## src/rtl/cs_access_seq_if.sv

```systemverilog
// Control-store access sequencer bus: the request/slice handshake and the
// control-store port. The sequencer is the slave; the block driving
// commands (and the control-store model) sits on the master side.
interface cs_access_seq_if;
  logic        RWCS_n;
  logic        OPCLCS_n;
  logic        WRITE;
  logic [11:0] CSA;
  logic        LDSL_n;
  logic        RDSL_n;
  logic [15:0] IDB_IN;
  logic [15:0] IDB_OUT;
  logic [11:0] CS_ADDR;
  logic [63:0] CS_DIN;
  logic [63:0] CS_DOUT;
  logic        CS_OE_n;
  logic        CS_WE_n;
  logic        BUSY;
  logic        DONE;
  logic        OVRUN;
  logic [1:0]  SLPTR;

  modport slave (
    input  RWCS_n, OPCLCS_n, WRITE, CSA, LDSL_n, RDSL_n, IDB_IN, CS_DOUT,
    output IDB_OUT, CS_ADDR, CS_DIN, CS_OE_n, CS_WE_n, BUSY, DONE, OVRUN, SLPTR
  );

  modport master (
    output RWCS_n, OPCLCS_n, WRITE, CSA, LDSL_n, RDSL_n, IDB_IN, CS_DOUT,
    input  IDB_OUT, CS_ADDR, CS_DIN, CS_OE_n, CS_WE_n, BUSY, DONE, OVRUN, SLPTR
  );
endinterface

```

## src/rtl/cs_access_seq.sv

```systemverilog
// Control-store access sequencer.
// A 64-bit data latch is loaded/read 16 bits at a time through a 2-bit slice
// pointer. An RWCS_n request copies the latch into the control store (write)
// or fills the latch from the control store (read) with fixed timing:
//   read : RD_ACC, RD_CAP (CS_OE_n low), FIN
//   write: WR_SETUP, WR_PULSE x2 (CS_WE_n low), WR_HOLD, FIN
// Every strobe and status output is a flop, decoded from the next state so
// it lines up exactly with the state it belongs to.
module cs_access_seq (
  input  logic           CLK,
  input  logic           RESET,
  cs_access_seq_if.slave cs
);

  typedef enum logic [2:0] {
    ST_IDLE     = 3'd0,
    ST_RD_ACC   = 3'd1,
    ST_RD_CAP   = 3'd2,
    ST_WR_SETUP = 3'd3,
    ST_WR_PULSE = 3'd4,
    ST_WR_HOLD  = 3'd5,
    ST_FIN      = 3'd6
  } state_t;

  // Sequencer state and registered outputs.
  state_t      r_state;
  logic        r_pulse_2nd;   // set during the second WR_PULSE cycle
  logic        r_write;       // direction of the access in flight
  logic [11:0] r_cs_addr;
  logic        r_oe_n;
  logic        r_we_n;
  logic        r_busy;
  logic        r_done;

  // Data-path state.
  logic [63:0] r_latch;
  logic [1:0]  r_slptr;
  logic        r_ovrun;

  // Combinational helpers.
  state_t      w_state_nxt;
  logic        w_oe_n_nxt;
  logic        w_we_n_nxt;
  logic        w_busy_nxt;
  logic        w_done_nxt;
  logic        w_busy_st;
  logic        w_accept;
  logic        w_cap_rd;
  logic        w_ovr_set;
  logic [1:0]  w_ptr_base;

  // A request is taken only from IDLE; FIN and the busy states refuse it.
  assign w_accept   = (r_state == ST_IDLE) && !cs.RWCS_n;

  // IDLE and FIN are the only states where the slice port is open.
  assign w_busy_st  = (r_state != ST_IDLE) && (r_state != ST_FIN);

  // The edge that enters FIN after a read is the edge ending the second
  // read cycle: the control-store data is captured there and the pointer
  // rewinds so the host reads the word back from slice 0.
  assign w_cap_rd   = (w_state_nxt == ST_FIN) && (r_state != ST_FIN) && !r_write;

  // Any slice strobe while busy, or a request while busy or in FIN, is
  // dropped and flagged.
  assign w_ovr_set  = (w_busy_st && (!cs.LDSL_n || !cs.RDSL_n || !cs.RWCS_n)) ||
                      ((r_state == ST_FIN) && !cs.RWCS_n);

  // Opening a control-store load rewinds the pointer before any slice
  // operation of the same cycle, so a simultaneous LDSL lands in slice 0.
  assign w_ptr_base = cs.OPCLCS_n ? r_slptr : 2'd0;

  // Next-state decode.
  always_comb begin
    // NOTE: every combinational output gets a default first, so no path
    // leaves it unassigned and no latch is inferred.
    w_state_nxt = r_state;
    case (r_state)
      ST_IDLE:     if (!cs.RWCS_n) w_state_nxt = cs.WRITE ? ST_WR_SETUP : ST_RD_ACC;
      ST_RD_ACC:   w_state_nxt = ST_RD_CAP;
      ST_RD_CAP:   w_state_nxt = ST_FIN;
      ST_WR_SETUP: w_state_nxt = ST_WR_PULSE;
      ST_WR_PULSE: if (r_pulse_2nd) w_state_nxt = ST_WR_HOLD;
      ST_WR_HOLD:  w_state_nxt = ST_FIN;
      ST_FIN:      w_state_nxt = ST_IDLE;
      default:     w_state_nxt = ST_IDLE;
    endcase
  end

  // Output decode from the next state, registered below so every output
  // changes on the same edge as the state it describes.
  always_comb begin
    w_oe_n_nxt = 1'b1;
    w_we_n_nxt = 1'b1;
    w_busy_nxt = 1'b1;
    w_done_nxt = 1'b0;
    case (w_state_nxt)
      ST_IDLE:     w_busy_nxt = 1'b0;
      ST_RD_ACC:   w_oe_n_nxt = 1'b0;
      ST_RD_CAP:   w_oe_n_nxt = 1'b0;
      ST_WR_SETUP: w_we_n_nxt = 1'b1;
      ST_WR_PULSE: w_we_n_nxt = 1'b0;
      ST_WR_HOLD:  w_we_n_nxt = 1'b1;
      ST_FIN: begin
        w_busy_nxt = 1'b0;
        w_done_nxt = 1'b1;
      end
      default:     w_busy_nxt = 1'b0;
    endcase
  end

  // State register, output flops and request capture; reset aborts any
  // access in flight and returns the strobes to their inactive level.
  always_ff @(posedge CLK) begin
    // NOTE: sequential state uses non-blocking assignments so every flop
    // samples the pre-edge values, independent of statement order.
    if (RESET) begin
      r_state     <= ST_IDLE;
      r_pulse_2nd <= 1'b0;
      r_write     <= 1'b0;
      r_cs_addr   <= 12'h000;
      r_oe_n      <= 1'b1;
      r_we_n      <= 1'b1;
      r_busy      <= 1'b0;
      r_done      <= 1'b0;
    end else begin
      r_state     <= w_state_nxt;
      r_pulse_2nd <= (r_state == ST_WR_PULSE);
      r_oe_n      <= w_oe_n_nxt;
      r_we_n      <= w_we_n_nxt;
      r_busy      <= w_busy_nxt;
      r_done      <= w_done_nxt;
      if (w_accept) begin
        r_cs_addr <= cs.CSA;
        r_write   <= cs.WRITE;
      end
    end
  end

  // Data latch, slice pointer and sticky overrun flag.
  always_ff @(posedge CLK) begin
    if (RESET) begin
      // NOTE: the 64-bit latch is plain flops, not a RAM, so it is reset
      // along with the rest; its value is visible on CS_DIN and IDB_OUT.
      r_latch <= 64'h0;
      r_slptr <= 2'd0;
      r_ovrun <= 1'b0;
    end else begin
      // A new overrun in the same cycle as OPCLCS_n wins over the clear.
      if (!cs.OPCLCS_n) r_ovrun <= 1'b0;
      if (w_ovr_set)    r_ovrun <= 1'b1;

      if (w_cap_rd) begin
        r_latch <= cs.CS_DOUT;
        r_slptr <= 2'd0;
      end else if (!w_busy_st) begin
        // LDSL takes precedence over RDSL; either advances the pointer once.
        if (!cs.LDSL_n) begin
          r_latch[{w_ptr_base, 4'h0} +: 16] <= cs.IDB_IN;
          r_slptr                           <= w_ptr_base + 2'd1;
        end else if (!cs.RDSL_n) begin
          r_slptr <= w_ptr_base + 2'd1;
        end else if (!cs.OPCLCS_n) begin
          r_slptr <= 2'd0;
        end
      end else if (!cs.OPCLCS_n) begin
        r_slptr <= 2'd0;
      end
    end
  end

  assign cs.IDB_OUT = r_latch[{r_slptr, 4'h0} +: 16];
  assign cs.CS_ADDR = r_cs_addr;
  assign cs.CS_DIN  = r_latch;
  assign cs.CS_OE_n = r_oe_n;
  assign cs.CS_WE_n = r_we_n;
  assign cs.BUSY    = r_busy;
  assign cs.DONE    = r_done;
  assign cs.OVRUN   = r_ovrun;
  assign cs.SLPTR   = r_slptr;

endmodule
```

## src/flat_wrapper.sv

```systemverilog
// flat-port wrapper written by rule: the top's interface ports become plain ports
module cs_access_seq_flat 
  (CLK, RESET, cs_RWCS_n, cs_OPCLCS_n, cs_WRITE, cs_CSA, cs_LDSL_n, cs_RDSL_n, cs_IDB_IN, cs_CS_DOUT, cs_IDB_OUT, cs_CS_ADDR, cs_CS_DIN, cs_CS_OE_n, cs_CS_WE_n, cs_BUSY, cs_DONE, cs_OVRUN, cs_SLPTR);
  cs_access_seq_if cs_i ();
  input  logic CLK;
  input  logic RESET;
  input wire logic [$bits(cs_i.RWCS_n)-1:0] cs_RWCS_n;
  input wire logic [$bits(cs_i.OPCLCS_n)-1:0] cs_OPCLCS_n;
  input wire logic [$bits(cs_i.WRITE)-1:0] cs_WRITE;
  input wire logic [$bits(cs_i.CSA)-1:0] cs_CSA;
  input wire logic [$bits(cs_i.LDSL_n)-1:0] cs_LDSL_n;
  input wire logic [$bits(cs_i.RDSL_n)-1:0] cs_RDSL_n;
  input wire logic [$bits(cs_i.IDB_IN)-1:0] cs_IDB_IN;
  input wire logic [$bits(cs_i.CS_DOUT)-1:0] cs_CS_DOUT;
  output wire logic [$bits(cs_i.IDB_OUT)-1:0] cs_IDB_OUT;
  output wire logic [$bits(cs_i.CS_ADDR)-1:0] cs_CS_ADDR;
  output wire logic [$bits(cs_i.CS_DIN)-1:0] cs_CS_DIN;
  output wire logic [$bits(cs_i.CS_OE_n)-1:0] cs_CS_OE_n;
  output wire logic [$bits(cs_i.CS_WE_n)-1:0] cs_CS_WE_n;
  output wire logic [$bits(cs_i.BUSY)-1:0] cs_BUSY;
  output wire logic [$bits(cs_i.DONE)-1:0] cs_DONE;
  output wire logic [$bits(cs_i.OVRUN)-1:0] cs_OVRUN;
  output wire logic [$bits(cs_i.SLPTR)-1:0] cs_SLPTR;
  assign cs_i.RWCS_n = cs_RWCS_n;
  assign cs_i.OPCLCS_n = cs_OPCLCS_n;
  assign cs_i.WRITE = cs_WRITE;
  assign cs_i.CSA = cs_CSA;
  assign cs_i.LDSL_n = cs_LDSL_n;
  assign cs_i.RDSL_n = cs_RDSL_n;
  assign cs_i.IDB_IN = cs_IDB_IN;
  assign cs_i.CS_DOUT = cs_CS_DOUT;
  assign cs_IDB_OUT = cs_i.IDB_OUT;
  assign cs_CS_ADDR = cs_i.CS_ADDR;
  assign cs_CS_DIN = cs_i.CS_DIN;
  assign cs_CS_OE_n = cs_i.CS_OE_n;
  assign cs_CS_WE_n = cs_i.CS_WE_n;
  assign cs_BUSY = cs_i.BUSY;
  assign cs_DONE = cs_i.DONE;
  assign cs_OVRUN = cs_i.OVRUN;
  assign cs_SLPTR = cs_i.SLPTR;
  cs_access_seq u_core (.CLK(CLK), .RESET(RESET), .cs(cs_i));
endmodule
```

## config.mk

```make
export PLATFORM = ihp-sg13g2
export DESIGN_NAME = cs_access_seq_flat
export DESIGN_NICKNAME = d
export VERILOG_FILES = /design/src/rtl/cs_access_seq_if.sv /design/src/rtl/cs_access_seq.sv /design/src/flat_wrapper.sv
export SDC_FILE = /design/constraint.sdc
export NUM_CORES = 1
export LEC_CHECK = 0
export ABC_AREA = 1
export BUFFER_PORTS_ARGS = -buffer_cell sg13g2_buf_4
export CAP_MARGIN = 30
export CORE_UTILIZATION = 53
export CTS_CLUSTER_SIZE = 5
export DETAILED_ROUTE_END_ITERATION = 12
export HOLD_SLACK_MARGIN = 0.1
export PLACE_DENSITY_LB_ADDON = 0.25
export SLEW_MARGIN = 0
export SYNTH_ARGS = -nofsm -noshare
export SYNTH_HDL_FRONTEND = slang
export SYNTH_SLANG_ARGS = --single-unit
export TNS_END_PERCENT = 30
```

## constraint.sdc

```tcl
create_clock -name CLK -period 1.7 [get_ports CLK]
set_clock_uncertainty 0.2 [all_clocks]
set_input_delay 0 -clock CLK [delete_from_list [all_inputs] [get_ports CLK]]
set_output_delay 0 -clock CLK [all_outputs]
set_load 0.02 [all_outputs]
```

Word level (Yosys, flattened, before mapping) --
Index checks and enable logic that the tools add are counted.
Word-level totals: register bits 88, bits in latches 0, bits in writable memories 0, memory bits (read-only) 0, output and inout port bits 99, word-level logic and storage cells 70, memories 0
Operators by class: add/sub/neg operators 2, multiply operators 0, div/mod/pow operators 0, $lt $le $gt $ge 0, equality and inequality tests 16, shift operators 3, muxes and demuxes 18, bitwise logic cells 0, reduce and logical (&&, ||, !) cells 20
Operator list (number):
- $mux 64 | 3
- $bwmux 64 | 1
- $shift 16x8->64 const A | 1
- $shiftx 16x8->64 | 1
- $shiftx 64x7->16 | 1
- $eq 3x3->1 const B | 6
- $pmux 3 s5 | 1
- $eq 3x2->1 const B | 4
- $mux 2 | 5
- $neg 6->8 | 1
- $eq 3x1->1 const B | 2
- $logic_and 1x1->1 | 6
- $mux 1 | 6
- $mux 3 | 2
- $reduce_or 2->1 | 3
- $reduce_or 5->1 | 1
- $logic_not 1->1 | 4
- $ne 2x1->1 const B | 2
- $logic_not 3->1 | 1
- $logic_or 1x1->1 | 3
- $ne 3x3->1 const B | 1
- $reduce_bool 3->1 | 1
- $add 2x1->2 const B | 1
- $ne 2x2->1 const B | 1
- $reduce_and 2->1 | 1

Logic depth before layout (Yosys ltp) --
depth in word-level cells 8, gate-level depth with buffers 12, gate-level depth less buffers 9

Worst setup path before layout --
OpenSTA, ideal clock, no wires.
path type register to register, from register u_core.r_slptr[0] (netlist: u_core.cs.SLPTR[0]), to register u_core.r_latch[10] (netlist: u_core.cs.CS_DIN[10]), setup time 0.119 ns, data arrival time 0.992 ns, setup slack 0.388 ns, cell stages (with the launch flop) 13, buffers on the path 4, clock period less this slack 1.312 ns, path through dfrbpq_1 buf_8 nand2_2 buf_8 inv_8 nor2_2 nand2_2 nand2_2 buf_8 inv_8 buf_16 nor2_2 nor2_2
On the way: longest elaborated chain between the ends 7, elaborated cells on any way between the ends 8, those cells by class 1 x add/sub; 2 x shift; 5 x mux
RTL lines:
- from (decl) | RTL line cs_access_seq.sv:37 | logic [1:0] r_slptr;
- from (signal assigned) | RTL line cs_access_seq.sv:159 | r_slptr <= w_ptr_base + 2'd1;
- from (signal assigned) | RTL line cs_access_seq.sv:161 | r_slptr <= w_ptr_base + 2'd1;
- $mux 2 (*)
- $neg 6->8 (*) | RTL line cs_access_seq.sv:158 | r_latch[{w_ptr_base, 4'h0} +: 16] <= cs.IDB_IN;
- $shiftx 16x8->64 or $shift 16x8->64 (tied branches) | RTL line cs_access_seq.sv:158
- $bwmux 64 (*) | RTL line cs_access_seq.sv:158
- $mux 64 (*) | RTL line cs_access_seq.sv:157 | if (!cs.LDSL_n) begin
- $mux 64 (*) | RTL line cs_access_seq.sv:155 | end else if (!w_busy_st) begin
- $mux 64 (*) | RTL line cs_access_seq.sv:152 | if (w_cap_rd) begin
- to (signal assigned) | RTL line cs_access_seq.sv:153 | r_latch <= cs.CS_DOUT;
- to (signal, indexed assignment) | RTL line cs_access_seq.sv:158
- to (decl) | RTL line cs_access_seq.sv:36 | logic [63:0] r_latch;
Every way passes the cells marked *; elsewhere a longest branch is shown, timed or not. The select of a mux whose other input is x is not followed. A chain may end at the register's enable or synchronous reset.

Worst setup path after layout --
from register u_core.r_state[2], to register u_core.r_latch[18] (netlist: u_core.cs.CS_DIN[18])
On the way: longest elaborated chain between the ends 8, elaborated cells on any way between the ends 20, those cells by class 9 x eq/ne; 4 x mux; 7 x reduce/logical
RTL lines:
- from (decl) | RTL line cs_access_seq.sv:26 | state_t r_state;
- from (signal assigned) | RTL line cs_access_seq.sv:126 | r_state <= w_state_nxt;
- $eq 3x2->1 or $eq 3x3->1 (tied branches) | RTL line cs_access_seq.sv:77 | case (r_state)
- $reduce_or 2->1 (no source line)
- $pmux 3 s5 | RTL line cs_access_seq.sv:77
- $eq 3x3->1 | RTL line cs_access_seq.sv:61 | assign w_cap_rd = (w_state_nxt == ST_FIN) && (r_state != ST_FIN) && !r_write;
- $logic_and 1x1->1 (2 in series) | RTL line cs_access_seq.sv:61
- $ne 2x2->1 (no source line) or $ne 2x1->1 (tied branches)
- $reduce_and 2->1 (no source line)
Parallel ways exist; a longest one is shown, timed or not.

==> results.sh <==
export IMPL_status="finished with violations"
export IMPL_violations="fanout limit"
export IMPL_combPwrFrac=0.407
export IMPL_fin_util=0.875
export IMPL_clk_path_buf_depth=2
export IMPL_die_w_um=171
export IMPL_netlist_area_sq_um=9870
export IMPL_vdd_drop_max_mv=12.9
export IMPL_grt_max_degree=17
export IMPL_fp_dieH_um=171
export IMPL_cp_max_fo=4
export IMPL_rrSetupSlack_ns=0.07
export IMPL_avgSynthCellArea_sq_um=13.9
export IMPL_drive_gt1_frac=0.232
export IMPL_overflow=0
export IMPL_multiInputGateArea_sq_um=4440
export IMPL_clk_latency_ns=0.33
export IMPL_fin_setup_tns_ns=0
export IMPL_yosysSeqAreaShare=0.437
export IMPL_initial_utilization=0.549
export IMPL_nFillCells=584
export IMPL_first_global_vias=6581
export IMPL_num_rows=35
export IMPL_cts_tree="built"
export IMPL_die_area_sq_um=29400
export IMPL_dpl_hpwl_mm=22.5
export IMPL_grt_pass1_wl_mm=47.6
export IMPL_tightestPinTransition_ns=0.327
export IMPL_ios=198
export IMPL_slew_viol_final=0
export IMPL_report_power_total_mw=8.74
export IMPL_drv_fanout=1
export IMPL_netlist_cell_type_count=25
export IMPL_power_per_cell_area_nw_per_um2=556
export IMPL_p_int_mw=5.86
export IMPL_cp_start_kind="flip-flop"
export IMPL_routed_wl_mm=31.8
export IMPL_drv_cap=0
export IMPL_rsz0062_at_grt="true"
export IMPL_cellLeakagePower_nw=312
export IMPL_p_switching_mw=2.88
export IMPL_yosys_top_cells_area="dfrbpq_1, nor2_1, a21oi_1"
export IMPL_drc=0
export IMPL_finalCritPeriodShare=0.961
export IMPL_htreeDepth=4
export IMPL_first_pass_iters=5
export IMPL_place_congestion=0.548
export IMPL_r2r_end="u_core.cs.CS_DIN[18]$_SDFFE_PP0P_"
export IMPL_netlist_top_cells_count="nor2_1, a21oi_1, nand2_1, dfrbpq_1, o21ai_1"
export IMPL_syn_inst=709
export IMPL_yosysMostFrequentCell="nor2_1"
export IMPL_crit_end="u_core.cs.CS_DIN[18]$_SDFFE_PP0P_"
export IMPL_setup_viol_count_final=0
export IMPL_antenna_found_initial=0
export IMPL_hp_class="flip-flop to flip-flop"
export IMPL_cp_arrival_ns=1.64
export IMPL_fin_crit_ns=1.63
export IMPL_nWellTaps=0
export IMPL_antenna_cells=0
export IMPL_clkPwrFrac=0.146
export IMPL_areaGrowthSynthToFinish_pct=59.3
export IMPL_p_seq_frac=0.446
export IMPL_detail_route_wl_per_cell_um=27.0
export IMPL_numCtsBuffers=17
export IMPL_synth_top_cell_area_share=0.437
export IMPL_nNetsFinal=1268
export IMPL_yosys_area_top_type="dfrbpq_1"
export IMPL_hold_ws_ns=0.103
export IMPL_seq_area_sq_um=4310
export IMPL_max_freq_mhz=612
export IMPL_grt_total_usage=0.146
export IMPL_endpoint_kind="flip-flop"
export IMPL_vias=6604
export IMPL_finalHoldViolCount=0
export IMPL_clkTransAtPathRegs_ns=0.04
export IMPL_clock_sinks=88
export IMPL_p_sw_frac=0.329
export IMPL_via_per_inst=5.62
export IMPL_rr_startpoint="u_core.r_state[2]$_SDFF_PP0_"
export IMPL_io_buffer_count=197
export IMPL_core_sq_um=18000
export IMPL_yosys_register_bits=88
export IMPL_r2r_cells=6
export IMPL_slew_limit_headroom=0.870
export IMPL_synth_warnings=1
export IMPL_critical_path_startpoint="u_core.r_state[2]$_SDFF_PP0_"
export IMPL_drtAntennaViolNets=0
export IMPL_cp_data_required_time_ns=1.71
export IMPL_setup_worst_path_class="flip-flop to flip-flop"
export IMPL_ys_flop_type="dfrbpq_1"
export IMPL_first_iter_violations=582
export IMPL_root_buffer="buf_4"
-- layout by cell type (no fill, tap or decap) --
| cell type | Yosys | routed |
|---|---|---|
| buf_4 | 11 | 203 |
| nor2_1 | 140 | 140 |
| dlygate4sd3_1 | 0 | 125 |
| a21oi_1 | 95 | 95 |
| nand2_1 | 90 | 90 |
| tiehi | 1 | 88 |
| dfrbpq_1 | 88 | 87 |
| o21ai_1 | 85 | 85 |
| buf_1 | 18 | 68 |
| inv_1 | 38 | 46 |
| nor2b_1 | 34 | 34 |
| nor2_2 | 22 | 22 |
| nand3_1 | 20 | 20 |
| buf_8 | 14 | 18 |
| a22oi_1 | 17 | 17 |
| nand2_2 | 11 | 11 |
| buf_2 | 7 | 10 |
| nand4_1 | 4 | 4 |
| inv_8 | 3 | 3 |
| inv_4 | 2 | 2 |
| nor3_1 | 2 | 2 |
| inv_2 | 1 | 1 |
| a21oi_2 | 1 | 1 |
| nand2b_2 | 1 | 1 |
| a21o_1 | 1 | 1 |
| dfrbpq_2 | 0 | 1 |
-- metal layers --
layer / vias to the layer above / track usage / part of all wire / wire length (um)
Metal1: 3221 / - / - / -
Metal2: 3016 / 0.383 / 0.52 / 16600
Metal3: 367 / 0.205 / 0.40 / 12600
Metal4: 0 / 0.0186 / 0.082 / 2620
Metal5: - / 0 / 0 / 0
-- state kept, by name, indices dropped and copies added (netlist names) --
signal and flops:
u_core.cs.BUSY 1, u_core.cs.CS_ADDR 12, u_core.cs.CS_DIN 64, u_core.cs.CS_OE_n 1, u_core.cs.CS_WE_n 1, u_core.cs.DONE 1, u_core.cs.OVRUN 1, u_core.cs.SLPTR 2
u_core.r_pulse_2nd 1, u_core.r_state 3, u_core.r_write 1
-- metrics by stage --
step / instances / setup WS (ns) / cell area, sq um
floorplan: 796 / 0.388 / 10500
global placement: 1019 / 0.237 / 13200
detailed placement: 1019 / 0.122 / 13200
CTS: 1169 / 0.0373 / 15700
global route: 1175 / -0.00917 / 15700
finish: 1175 / 0.0665 / 15700
-- power groups by stage --
stage / combinational [mW] / clock (mW) / sequential [mW]
6_report: 3.56 / 1.28 / 3.90
5_1_grt: 3.82 / 1.38 / 3.95
4_1_cts: 3.42 / 1.29 / 3.88
3_5_place_dp: 3.21 / 0 / 3.91
3_3_place_gp: 3.12 / 0 / 3.89
2_1_floorplan: 1.81 / 0 / 4.06
-- final cells by class --
type | count | area share
clock buffer | 17 | 0.0249
clock inverter | 8 | 0.00277
sequential | 88 | 0.274
multi-input combinational | 523 | 0.282
tie | 88 | 0.0406
inverter | 44 | 0.0185
timing repair buffer | 407 | 0.356
-- critical path, cell delays in order, from the launching register on --
cell           delay [ns]
dfrbpq_1             0.24
nand3_1              0.23
a21oi_2              0.19
nand4_1              0.11
dlygate4sd3_1        0.41
nor2b_1              0.07
nor2b_1              0.06
-- repair_timing --
action | CTS | global route
setup buffers | 0 | 6
gates resized for setup | 2 | 5
hold endpoints to repair | 88 | 0
pin swaps | 0 | 1
setup endpoints to repair | 4 | 15
hold buffers | 125 | 0
-- worst min path at each step --
| stage | start | endpoint | slack, ns | cells past startpoint |
|---|---|---|---|---|
| 2_1_floorplan | cs_WRITE | u_core.cs.CS_OE_n$_SDFF_PP1_ | -0.06 | 2 |
| 3_3_place_gp | RESET | u_core.r_pulse_2nd$_SDFF_PP0_ | -0.05 | 2 |
| 3_5_place_dp | RESET | u_core.r_pulse_2nd$_SDFF_PP0_ | -0.05 | 2 |
| 4_1_cts | cs_CS_DOUT[19] | u_core.cs.CS_DIN[19]$_SDFFE_PP0P_ | 0.10 | 6 |
| 5_1_grt | u_core.cs.CS_ADDR[6]$_SDFFE_PP0P_ | u_core.cs.CS_ADDR[6]$_SDFFE_PP0P_ | 0.12 | 2 |
| 6_report | u_core.cs.CS_ADDR[6]$_SDFFE_PP0P_ | u_core.cs.CS_ADDR[6]$_SDFFE_PP0P_ | 0.10 | 2 |
-- cells by family after synthesis --
kind of cell	share of synthesized area
AND/OR/NAND/NOR	0.263
AO/OA/AOI/OAI	0.187
other	0.000735
flip-flops	0.437
buffers and inverters	0.113
No activity file was read; power rests on OpenSTA's default activity.
